File: src/rtl/cache_pkg.sv
// Shared definitions for the direct-mapped write-through data cache.
package cache_pkg;

    // Controller states: idle/lookup, line fill from memory, write-through.
    typedef enum logic [1:0] {
        IDLE  = 2'd0,
        FILL  = 2'd1,
        WRITE = 2'd2
    } state_t;

    // One word per line: two byte-offset bits, SET_BITS index bits, rest tag.
    function automatic int index_width(input int set_bits);
        return set_bits;
    endfunction

    function automatic int tag_width(input int data_width, input int set_bits);
        return data_width - set_bits - 2;
    endfunction

    localparam int CACHE_DATA_WIDTH = 32;
    localparam int CACHE_SET_BITS   = 3;
    localparam int CACHE_INDEX_BITS = index_width(CACHE_SET_BITS);
    localparam int CACHE_TAG_BITS   = tag_width(CACHE_DATA_WIDTH, CACHE_SET_BITS);
    localparam int CACHE_SETS       = 1 << CACHE_SET_BITS;

endpackage

File: src/rtl/cache_array.sv
// Tag/valid/data storage: combinational lookup, one synchronous write port,
// single-cycle invalidate-all. Only the valid bits are reset.
module cache_array
    import cache_pkg::*;
#(
    parameter int DATA_WIDTH = 32,
    parameter int SET_BITS   = 3
) (
    input  logic                                        clk,
    input  logic                                        rst,
    input  logic                                        flush_i,
    input  logic [SET_BITS-1:0]                         rd_idx_i,
    input  logic [tag_width(DATA_WIDTH, SET_BITS)-1:0]  rd_tag_i,
    output logic                                        rd_hit_o,
    output logic [DATA_WIDTH-1:0]                       rd_data_o,
    input  logic                                        wr_en_i,
    input  logic [SET_BITS-1:0]                         wr_idx_i,
    input  logic [tag_width(DATA_WIDTH, SET_BITS)-1:0]  wr_tag_i,
    input  logic [DATA_WIDTH-1:0]                       wr_data_i
);

    localparam int TAG_W = tag_width(DATA_WIDTH, SET_BITS);
    localparam int SETS  = 1 << SET_BITS;

    logic [SETS-1:0]       r_valid;
    logic [TAG_W-1:0]      r_tag  [SETS];
    logic [DATA_WIDTH-1:0] r_data [SETS];

    assign rd_hit_o  = r_valid[rd_idx_i] && (r_tag[rd_idx_i] == rd_tag_i);
    assign rd_data_o = r_data[rd_idx_i];

    // Valid bits: cleared by reset or flush, set by a line write.
    always_ff @(posedge clk or posedge rst) begin
        if (rst) begin
            r_valid <= '0;
        end else if (flush_i) begin
            r_valid <= '0;
        end else if (wr_en_i) begin
            r_valid[wr_idx_i] <= 1'b1;
        end
    end

    // Tag and data storage, deliberately left unreset.
    always_ff @(posedge clk) begin
        if (wr_en_i) begin
            r_tag[wr_idx_i]  <= wr_tag_i;
            r_data[wr_idx_i] <= wr_data_i;
        end
    end

endmodule

File: src/rtl/data_cache.sv
// Direct-mapped, one-word-per-line, write-through / no-write-allocate data
// cache sitting in the memory stage. Read hits are zero-latency; misses and
// all stores stall the pipeline while the backing memory is accessed.
module data_cache
    import cache_pkg::*;
#(
    parameter int DATA_WIDTH = 32,
    parameter int SET_BITS   = 3
) (
    input  logic                  clk,
    input  logic                  rst,
    input  logic                  req_i,
    input  logic                  we_i,
    input  logic [DATA_WIDTH-1:0] addr_i,
    input  logic [DATA_WIDTH-1:0] wdata_i,
    input  logic                  flush_i,
    output logic [DATA_WIDTH-1:0] rdata_o,
    output logic                  stall_o,
    output logic                  mem_req_o,
    output logic                  mem_we_o,
    output logic [DATA_WIDTH-1:0] mem_addr_o,
    output logic [DATA_WIDTH-1:0] mem_wdata_o,
    input  logic [DATA_WIDTH-1:0] mem_rdata_i,
    input  logic                  mem_ready_i
);

    localparam int TAG_W = tag_width(DATA_WIDTH, SET_BITS);
    localparam logic [DATA_WIDTH-1:0] ALIGN_MASK = ~DATA_WIDTH'(3);

    state_t                r_state;
    logic                  r_flush_pending;
    logic                  r_mem_req;
    logic                  r_mem_we;
    logic [DATA_WIDTH-1:0] r_mem_addr;
    logic [DATA_WIDTH-1:0] r_mem_wdata;

    logic                  w_idle;
    logic                  w_flush_now;
    logic                  w_flush_all;
    logic [SET_BITS-1:0]   w_lookup_idx;
    logic [TAG_W-1:0]      w_lookup_tag;
    logic                  w_hit;
    logic [DATA_WIDTH-1:0] w_hit_data;
    logic                  w_read_hit;
    logic                  w_wr_en;
    logic [DATA_WIDTH-1:0] w_wr_data;
    logic                  w_stall;

    assign w_idle      = (r_state == IDLE);
    // A pending flush counts as a fresh flush request on the first idle cycle.
    assign w_flush_now = flush_i | r_flush_pending;
    assign w_flush_all = w_idle & w_flush_now;

    // While busy, look up the latched address so mem_* and the array update
    // never depend on inputs that may wander during the stall.
    assign w_lookup_idx = w_idle ? addr_i[SET_BITS+1:2]
                                 : r_mem_addr[SET_BITS+1:2];
    assign w_lookup_tag = w_idle ? addr_i[DATA_WIDTH-1:SET_BITS+2]
                                 : r_mem_addr[DATA_WIDTH-1:SET_BITS+2];

    // Fills always write; a store only refreshes the line it already hits.
    assign w_wr_en   = mem_ready_i & ((r_state == FILL) | ((r_state == WRITE) & w_hit));
    assign w_wr_data = (r_state == FILL) ? mem_rdata_i : r_mem_wdata;

    cache_array #(
        .DATA_WIDTH (DATA_WIDTH),
        .SET_BITS   (SET_BITS)
    ) u_array (
        .clk       (clk),
        .rst       (rst),
        .flush_i   (w_flush_all),
        .rd_idx_i  (w_lookup_idx),
        .rd_tag_i  (w_lookup_tag),
        .rd_hit_o  (w_hit),
        .rd_data_o (w_hit_data),
        .wr_en_i   (w_wr_en),
        .wr_idx_i  (r_mem_addr[SET_BITS+1:2]),
        .wr_tag_i  (r_mem_addr[DATA_WIDTH-1:SET_BITS+2]),
        .wr_data_i (w_wr_data)
    );

    assign w_read_hit = w_idle & req_i & ~we_i & w_hit & ~w_flush_now;

    // Stall: idle misses/stores/flush-with-request; whole fill; write until ready.
    always_comb begin
        w_stall = 1'b0;
        case (r_state)
            IDLE:    w_stall = req_i & (w_flush_now | we_i | ~w_hit);
            FILL:    w_stall = 1'b1;
            WRITE:   w_stall = ~mem_ready_i;
            default: w_stall = 1'b0;
        endcase
    end

    assign stall_o     = w_stall & ~rst;
    assign rdata_o     = (w_read_hit & ~rst) ? w_hit_data : '0;
    assign mem_req_o   = r_mem_req;
    assign mem_we_o    = r_mem_we;
    assign mem_addr_o  = r_mem_addr;
    assign mem_wdata_o = r_mem_wdata;

    // Controller FSM with registered backing-memory outputs.
    always_ff @(posedge clk or posedge rst) begin
        if (rst) begin
            r_state         <= IDLE;
            r_flush_pending <= 1'b0;
            r_mem_req       <= 1'b0;
            r_mem_we        <= 1'b0;
            r_mem_addr      <= '0;
            r_mem_wdata     <= '0;
        end else begin
            case (r_state)
                IDLE: begin
                    if (w_flush_now) begin
                        // The array clears this edge; any request retries next cycle.
                        r_flush_pending <= 1'b0;
                    end else if (req_i && (we_i || !w_hit)) begin
                        r_mem_req   <= 1'b1;
                        r_mem_we    <= we_i;
                        r_mem_addr  <= addr_i & ALIGN_MASK;
                        r_mem_wdata <= wdata_i;
                        r_state     <= we_i ? WRITE : FILL;
                    end
                end
                FILL, WRITE: begin
                    if (flush_i) begin
                        r_flush_pending <= 1'b1;
                    end
                    if (mem_ready_i) begin
                        r_mem_req <= 1'b0;
                        r_mem_we  <= 1'b0;
                        r_state   <= IDLE;
                    end
                end
                default: begin
                    r_state <= IDLE;
                end
            endcase
        end
    end

endmodule

File: config.mk
export PLATFORM = asap7
export DESIGN_NAME = data_cache
export DESIGN_NICKNAME = d
export VERILOG_FILES = /design/src/rtl/cache_pkg.sv /design/src/rtl/cache_array.sv /design/src/rtl/data_cache.sv
export SDC_FILE = /design/constraint.sdc
export NUM_CORES = 1
export LEC_CHECK = 0
export ABC_CLOCK_PERIOD_IN_PS = 860
export CORE_ASPECT_RATIO = 0.6
export CORE_MARGIN = 3
export CORE_UTILIZATION = 35
export CORNER = TC
export DETAILED_ROUTE_END_ITERATION = 10
export DONT_BUFFER_PORTS = 1
export GPL_TIMING_DRIVEN = 1
export HOLD_SLACK_MARGIN = 2.0
export PLACE_DENSITY = 0.51
export SYNTH_ARGS = -nofsm -noshare
export SYNTH_HDL_FRONTEND = slang
export SYNTH_SLANG_ARGS = --single-unit
File: constraint.sdc
# times in ps, capacitances in fF
create_clock -name clk -period 860 [get_ports clk]
set_input_delay 215 -clock clk [delete_from_list [all_inputs] [get_ports clk]]
set_output_delay 215 -clock clk [all_outputs]
set_load 5 [all_outputs]
==> key figures, run 1 <==
Flow run
  – # Max-Cap Violations: 0

Route
  – Routed via count divided by cell count: 9.10
  – Number of optimization iterations in the first detailed-route pass: 4
  – Remaining routing DRC violations: 0
  – Total vias in the final route: approximately 31k
  – M3 layer wire length in the routed design: around 5.3 mm
  – Number of violations reported at the end of detailed-routing iteration 0: 642
  – Final antenna-violating net count: 0
  – Wire length per cell: between 3 and 4 um
  – DR WL M4: ~1.1 mm
  – Aggregate routed wire length: 12.0 mm
  – Wire length on M2: 5.03 mm

Floorplan
  – Rows: 98
  – DIE WIDTH: approximately 51 um
  – Area of the core: 1180 sq um
  – Die Height: 32.9 um
  – I/O pin count: ~200
  – Area of the die: ~1700 sq um
  – Starting density of the core: 35.6%

STA
  – Setup WS post-layout: -61.5 ps
  – Peak clock frequency supported by timing: 1090 MHz
  – Final number of hold-violating endpoints: 0
  – Transition time at the pin with the least slew margin: 253 ps
  – Fin Setup TNS: -1701 ps
  – Maximum clock skew at final layout: 16.7 ps
  – Smallest hold slack: 59.0 ps
  – Time the worst path needs with I/O delays and setup: between 900 and 1000 ps
  – Final number of max-transition violations: 0
  – RSZ-0062 raised after global routing: true
  – Final cycle utilization of the critical path: 107%
  – Final Setup Violations: 32
  – Slew headroom: 21.0%

Cells and area
  – Number of cells in the finished layout apart from fillers: 3397
  – Antenna Cells: 0
  – Layout area overhead: 4.68%
  – Fraction of final layout cells with drive strength greater than 1: 33.9%
  – Post-layout net count: 3230

Clock tree
  – Total of hold buffers inserted after clock tree synthesis: 0
  – Clock Path Buffers: 3
  – Num CTS Buffers: 29
  – CTS root buffer: BUFx16f_ASAP7_75t_R
  – Clock Sink Count: 547
  – Insertion delay of the later-clocked pin in the worst-skew pair: between 90 and 100 ps
  – Clock slew at reported path FFs: approximately 17 ps
  – CTS tree: built
  – Depth of the CTS H-tree: 1

Critical path
  – Origin of the worst setup path: addr_i[2]
  – Setup slack of the most critical reg-to-reg path: 163 ps
  – FF-to-FF Start: r_state[0]
  – WP data required: 645 ps
  – Critical path start-end classification: in2out
  – Cell type of the slowest stage on the worst timing path: OR5x1_ASAP7_75t_R
  – Count of buffer and inverter cells on the critical path: 5
  – Cell seen most often among critical-path stages: BUFx6f_ASAP7_75t_R
  – Maximum cell stage delay along the critical path: 60 ps
  – CP startpoint kind: primary input
  – Crit. End Element: output port
  – Crit Path Max Fanout: 54
  – Worst endpoint data arrival time: roughly 710 ps
  – Kind of cell adding the most delay to the critical path: simple AND/OR/NAND/NOR gates
  – CP cell instances: INVx5 > BUFx12f > AO31x2 > OR5x1 > OA211x2 > OA21x2 > OR4x1 > OR5x1 > NOR3x1 > NAND2x1 > OR3x2 > BUFx6f > BUFx6f > AOI211x1 > BUFx6f

Status
  – Status: complete, but fails checks
  – Violated checks: setup timing

Global route
  – Gr usage total: approximately 8.1%
  – Largest net degree at the start of global routing: 73
  – Number of global-route vias before repair: 26.6k
  – Global-route wire length before repair: approximately 17 mm
  – Global route total overflow: 0

Logic synthesis
  – Synth async-reset ratio: 13.7%
  – Number of different library cells in the post-synthesis netlist: 42
  – Most frequently used flop master after synthesis: DFFHQNx1_ASAP7_75t_R
  – Leading area contributor after synthesis: DFFHQNx1_ASAP7_75t_R
  – Portion of the post-synthesis area used by sequential elements: 39.4%
  – Most common cell in the synthesized netlist: OA21x2_ASAP7_75t_R
  – Average size of a mapped cell: 0.135 sq um
  – Most area-consuming cells after synthesis: DFFHQNx1_ASAP7_75t_R, OA21x2_ASAP7_75t_R, NAND2x1_ASAP7_75t_R
  – Number of warnings printed during yosys synthesis: 1
  – Synthesized area: 421 sq um
  – Count of mapped cells out of synthesis: 3113
  – Share of the synthesized area in the top cell type: 32.7%
  – Most frequent cells after synthesis: OA21x2_ASAP7_75t_R, NAND2x1_ASAP7_75t_R, DFFHQNx1_ASAP7_75t_R, AND3x1_ASAP7_75t_R, BUFx2_ASAP7_75t_R
  – Flop and latch count out of synthesis: approximately 550

Placement
  – RePlAce Congestion: roughly 0.57
  – Half-perimeter wire length after detailed placement: 7.71 mm
  – Placed cells: 3317
  – Count of port buffers added during placement: 0

Worst hold path
  – Type of the tightest min-delay check: reg2reg
  – Worst Min Path Start: u_array.r_valid[2]

Power and ir drop
  – Pwr dens: about 7600 nW/um^2
  – Total power after layout: 3370 uW
  – P_leak: slightly above 0.4 uW
  – Worst ir drop on vdd: roughly 2900 uV
-- placed cells by master (no fill, tap or decap), drive strengths merged, types with 15 or more instances in the layout --
cell type and n:
OA211 72, BUF 257, OAI21 31, OR3 33, AO21 113, OR5 36, TIEHI 75, AND3 364
AND2 15, AND4 33, AO31 28, INV 111, OR4 38, AOI21 17, NOR3 22, DFFHQN 472
AOI211 35, OA21 615, DFFASRHQN 75, NAND2 560, OR2 27, AO221 70
-- through the flow --
step / setup slack (ps) / cell area [sq um] / utilization [%]
after detailed placement: -63.0 / 421 / 35.6
after CTS: -53.9 / 441 / 37.2
after global routing: -74.9 / 441 / 37.2
after global placement: -56.0 / 421 / 35.6
after floorplan: 3.51 / 425 / -
final: -61.5 / 441 / 37.2
-- metal layers --
layer | up-vias | GRT usage [%]
M3 | 2040 | 15.5
M1 | 10900 | -
M4 | 301 | 2.31
M2 | 17600 | 20.0
M5 | 2 | 1.87
M6 | 2 | 0
M7 | - | 0
-- worst reg2reg max path, stage by stage (launching register included) --
cell                     delay [ps]
DFFASRHQNx1_ASAP7_75t_R          77
BUFx6f_ASAP7_75t_R               29
AND2x6_ASAP7_75t_R               28
BUFx12f_ASAP7_75t_R              27
BUFx12f_ASAP7_75t_R              21
AO31x2_ASAP7_75t_R               22
OR5x1_ASAP7_75t_R                43
OA211x2_ASAP7_75t_R              40
OA21x2_ASAP7_75t_R               25
OR4x1_ASAP7_75t_R                41
OR5x1_ASAP7_75t_R                63
OR5x1_ASAP7_75t_R                76
AO21x2_ASAP7_75t_R               60
BUFx6f_ASAP7_75t_R               40
NAND2x1_ASAP7_75t_R              64
OA21x2_ASAP7_75t_R               25
-- registers in the layout, indices dropped and copies added (netlist names) --
register,flops
mem_we_o,1
u_array.r_data,256
mem_wdata_o,32
mem_req_o,1
mem_addr_o,30
r_state,2
u_array.r_valid,8
u_array.r_tag,216
r_flush_pending,1
-- layout make-up --
| class | instances | area [sq um] |
|---|---|---|
| sequential | 547 | 166 |
| clock buffer | 46 | 14.7 |
| timing repair buffer | 211 | 24.7 |
| tie | 77 | 3.37 |
| clock inverter | 8 | 0.656 |
| tap | 246 | 7.17 |
| multi-input combinational | 2159 | 220 |
| inverter | 103 | 4.61 |
| fill | 5290 | 743 |
-- worst paths after layout --
kind / end / cells after the start
max: rdata_o[22] / 15
min: u_array.r_valid[2] / 1
max reg2reg: u_array.r_data[2][5] / 15
min reg2reg: u_array.r_valid[2] / 1
max in group asynchronous: mem_addr_o[19] / 2
min in group asynchronous: mem_req_o / 1
-- where the power goes --
group	internal, uW	leakage, uW	switching [uW]
logic	680	0.269	617
clock network	379	0.0240	271
registers	1220	0.117	203
total	2280	0.410	1090
-- kinds of logic after synthesis --
kind of cell	after synthesis	synth area share, %
flip-flops	547	39.4
other	2	0.0208
XOR/XNOR	6	0.228
AND/OR/NAND/NOR	1143	24.9
AO/OA/AOI/OAI	1009	26.9
buffers and inverters	406	8.55
-- repair_timing --
action                                  CTS  global route
pin swaps                                17            21
setup buffers                            18             4
gates resized for setup                  38             4
cloned                                    6             0
endpoints found under the setup margin   33            33
endpoints found under the hold margin     0             0
Power figures use the tool's default switching activity.
==> run 2: changes to the inputs <==
REMOVE_ABC_BUFFERS = 1   (was not set)
==> run 2 against run 1 <==
  * The flow still finishes with violations (setup timing)
  * Maximum frequency up 0.38%
  * Global-route usage down 0.25 points
  * Die area unchanged
  * Critical path depth unchanged
  * Worst hold slack better by 0.15 ps
  * Clock skew down 2.9 ps
  * Core utilization about the same
  * Largest cell class unchanged
  * Largest power group unchanged
==> key figures, run 2 (same netlist as run 1, synthesis figures left out) <==
Cells and area
  – Antenna Cells: 0 (unchanged)
  – Post-layout net count: 3207 (was 3230)
  – Commonest non-fill, non-tap cells in the layout: OA21x2_ASAP7_75t_R, NAND2x1_ASAP7_75t_R, DFFHQNx1_ASAP7_75t_R (unchanged)
  – Layout area overhead: 4.63% (was 4.68%)
  – Largest register FFs: 256 (unchanged)
  – Fraction of final layout cells with drive strength greater than 1: 33.3% (was 33.9%)
  – Most frequent standard cell in the layout excluding fill and tap cells: OA21x2_ASAP7_75t_R (unchanged)
  – Post-Layout Inst Area: 441 sq um (about the same)
  – Largest register by flop count: u_array.r_data (unchanged)

Flow run
  – # Max-Cap Violations: 0 (unchanged)

Worst hold path
  – Type of the tightest min-delay check: reg2reg (unchanged)

Route
  – Number of optimization iterations in the first detailed-route pass: 4 (unchanged)
  – Number of violations reported at the end of detailed-routing iteration 0: 733 (was 642)
  – Routed via count divided by cell count: 9.01 (was 9.10)
  – Final antenna-violating net count: 0 (unchanged)
  – Total vias in the final route: 30.4k (was 30.9k)
  – Remaining routing DRC violations: 0 (unchanged)
  – Aggregate routed wire length: 11.6 mm (was 12.0 mm)
  – Wire length per cell: 3.43 um (was 3.52 um)

Floorplan
  – Die Height: 32.9 um (unchanged)
  – DIE WIDTH: 50.8 um (unchanged)
  – Area of the core: 1180 sq um (unchanged)
  – I/O pin count: 201 (unchanged)
  – Starting density of the core: 35.6% (unchanged)
  – Area of the die: 1670 sq um (unchanged)
  – Rows: 98 (unchanged)

STA
  – Fin Setup TNS: -1435 ps (was -1701 ps)
  – Final number of max-transition violations: 0 (unchanged)
  – Slew headroom: 18.1% (was 21.0%)
  – Maximum clock skew at final layout: 13.8 ps (was 16.7 ps)
  – Final number of hold-violating endpoints: 0 (unchanged)
  – Transition time at the pin with the least slew margin: 262 ps (was 253 ps)
  – Peak clock frequency supported by timing: 1090 MHz (about the same)
  – Final Setup Violations: 32 (unchanged)
  – Setup WS post-layout: -58.0 ps (was -61.5 ps)
  – Final cycle utilization of the critical path: 107% (about the same)
  – Time the worst path needs with I/O delays and setup: 918 ps (was 922 ps)
  – RSZ-0062 raised after global routing: true (unchanged)

Global route
  – Global route total overflow: 0 (unchanged)
  – Global-route wire length before repair: 16.7 mm (was 17.1 mm)
  – Number of global-route vias before repair: 26.6k (about the same)
  – Gr usage total: 7.90% (was 8.15%)
  – Largest net degree at the start of global routing: 99 (was 73)

Status
  – Violated checks: setup timing (unchanged)
  – Status: complete, but fails checks (unchanged)

Critical path
  – CP startpoint kind: primary input (unchanged)
  – Crit Path Max Fanout: 54 (unchanged)
  – Crit. End Element: output port (unchanged)
  – Critical path start-end classification: in2out (unchanged)
  – Worst endpoint data arrival time: 703 ps (was 707 ps)
  – WP data required: 645 ps (about the same)

Clock tree
  – Num CTS Buffers: 30 (was 29)
  – Clock Path Buffers: 3 (unchanged)
  – Depth of the CTS H-tree: 1 (unchanged)
  – Clock Sink Count: 547 (unchanged)
  – CTS tree: built (unchanged)
  – CTS root buffer: BUFx16f_ASAP7_75t_R (unchanged)
  – Insertion delay of the later-clocked pin in the worst-skew pair: 96 ps (about the same)
  – Total of hold buffers inserted after clock tree synthesis: 0 (unchanged)
  – Clock slew at reported path FFs: 18 ps (was 17 ps)

Placement
  – RePlAce Congestion: 0.559 (was 0.574)
  – Half-perimeter wire length after detailed placement: 7.19 mm (was 7.71 mm)
  – Count of port buffers added during placement: 0 (unchanged)
  – Placement Cell Area: 421 sq um (about the same)
  – Setup WS pre-CTS: -82.9 ps (was -63.0 ps)

Power and ir drop
  – P_leak: 0.409 uW (was 0.410 uW)
  – Worst ir drop on vdd: 2220 uV (was 2880 uV)
  – Pwr dens: 7700 nW/um^2 (was 7650 nW/um^2)
[run 2: path summary, 6_finish.rpt]
check	startpoint	to	slack (ps)	cells after the start
worst max-delay path	addr_i[2]	rdata_o[19]	-58	15
worst min-delay path	mem_req_o	mem_req_o	59	1
worst max register to register	r_state[1]	u_array.r_data[2][30]	171	15
worst min register to register	mem_req_o	mem_req_o	59	1
max in group asynchronous	rst	mem_wdata_o[22]	596	2
min in group asynchronous	rst	mem_addr_o[12]	115	1
[run 2: cell type report]
type                            instances  area [sq um]
Inverter                              103          4.84
Tie cell                               77          3.37
Fill cell                            5227           744
Timing Repair Buffer                  186          22.7
Multi-Input combinational cell       2160           220
Sequential cell                       547           166
Clock inverter                          8         0.991
Clock buffer                           48          15.9
Tap cell                              246          7.17
[run 2: critical path, cell delays in order]
cell                   delay (ps)
CKINVDCx8_ASAP7_75t_R          19
BUFx6f_ASAP7_75t_R             27
AO31x2_ASAP7_75t_R             21
OR5x1_ASAP7_75t_R              45
OA211x2_ASAP7_75t_R            38
OA21x2_ASAP7_75t_R             25
OR4x1_ASAP7_75t_R              45
OR5x1_ASAP7_75t_R              57
NOR3x1_ASAP7_75t_R             23
NAND2x1_ASAP7_75t_R            15
OR3x1_ASAP7_75t_R              33
BUFx6f_ASAP7_75t_R             25
BUFx12f_ASAP7_75t_R            24
AOI211x1_ASAP7_75t_R           28
BUFx6f_ASAP7_75t_R             30
[run 2: metrics by stage]
| stage | std cells | hold slack [ps] | power, uW | util (%) |
|---|---|---|---|---|
| final | 3375 | 59.1 | 3400 | 37.2 |
| after global routing | 3375 | 59.6 | 3500 | 37.2 |
| after CTS | 3375 | 58.4 | 3400 | 37.2 |
| after detailed placement | 3300 | 58.6 | 2710 | 35.5 |
| after global placement | 3300 | 57.5 | 2690 | 35.5 |
| after floorplan | 2885 | 55.9 | 2500 | - |
[run 2: timing repair]
action / 4_1_cts / 5_1_grt
resized for setup: 34 / 0
gates cloned: 3 / 0
pin swaps: 24 / 1
setup buffers: 16 / 0
setup endpoints to repair: 33 / 32
[run 2: layer usage]
layer / up-vias / GRT usage [%] / part of all wire [%] / routed length, um
M7: - / 0 / 0 / 0
M3: 1929 / 15.1 / 45 / 5180
M4: 244 / 2.04 / 9.1 / 1050
M2: 17300 / 19.6 / 42 / 4920
M1: 10900 / - / - / -
M6: 4 / 0 / 0 / 0
M5: 8 / 1.68 / 3.7 / 426
[run 2: report_power, final]
group	internal [uW]	leakage (uW)	switching, uW	total, uW
clock network	413	0.0263	282	695
registers	1220	0.117	203	1420
logic	676	0.266	600	1280
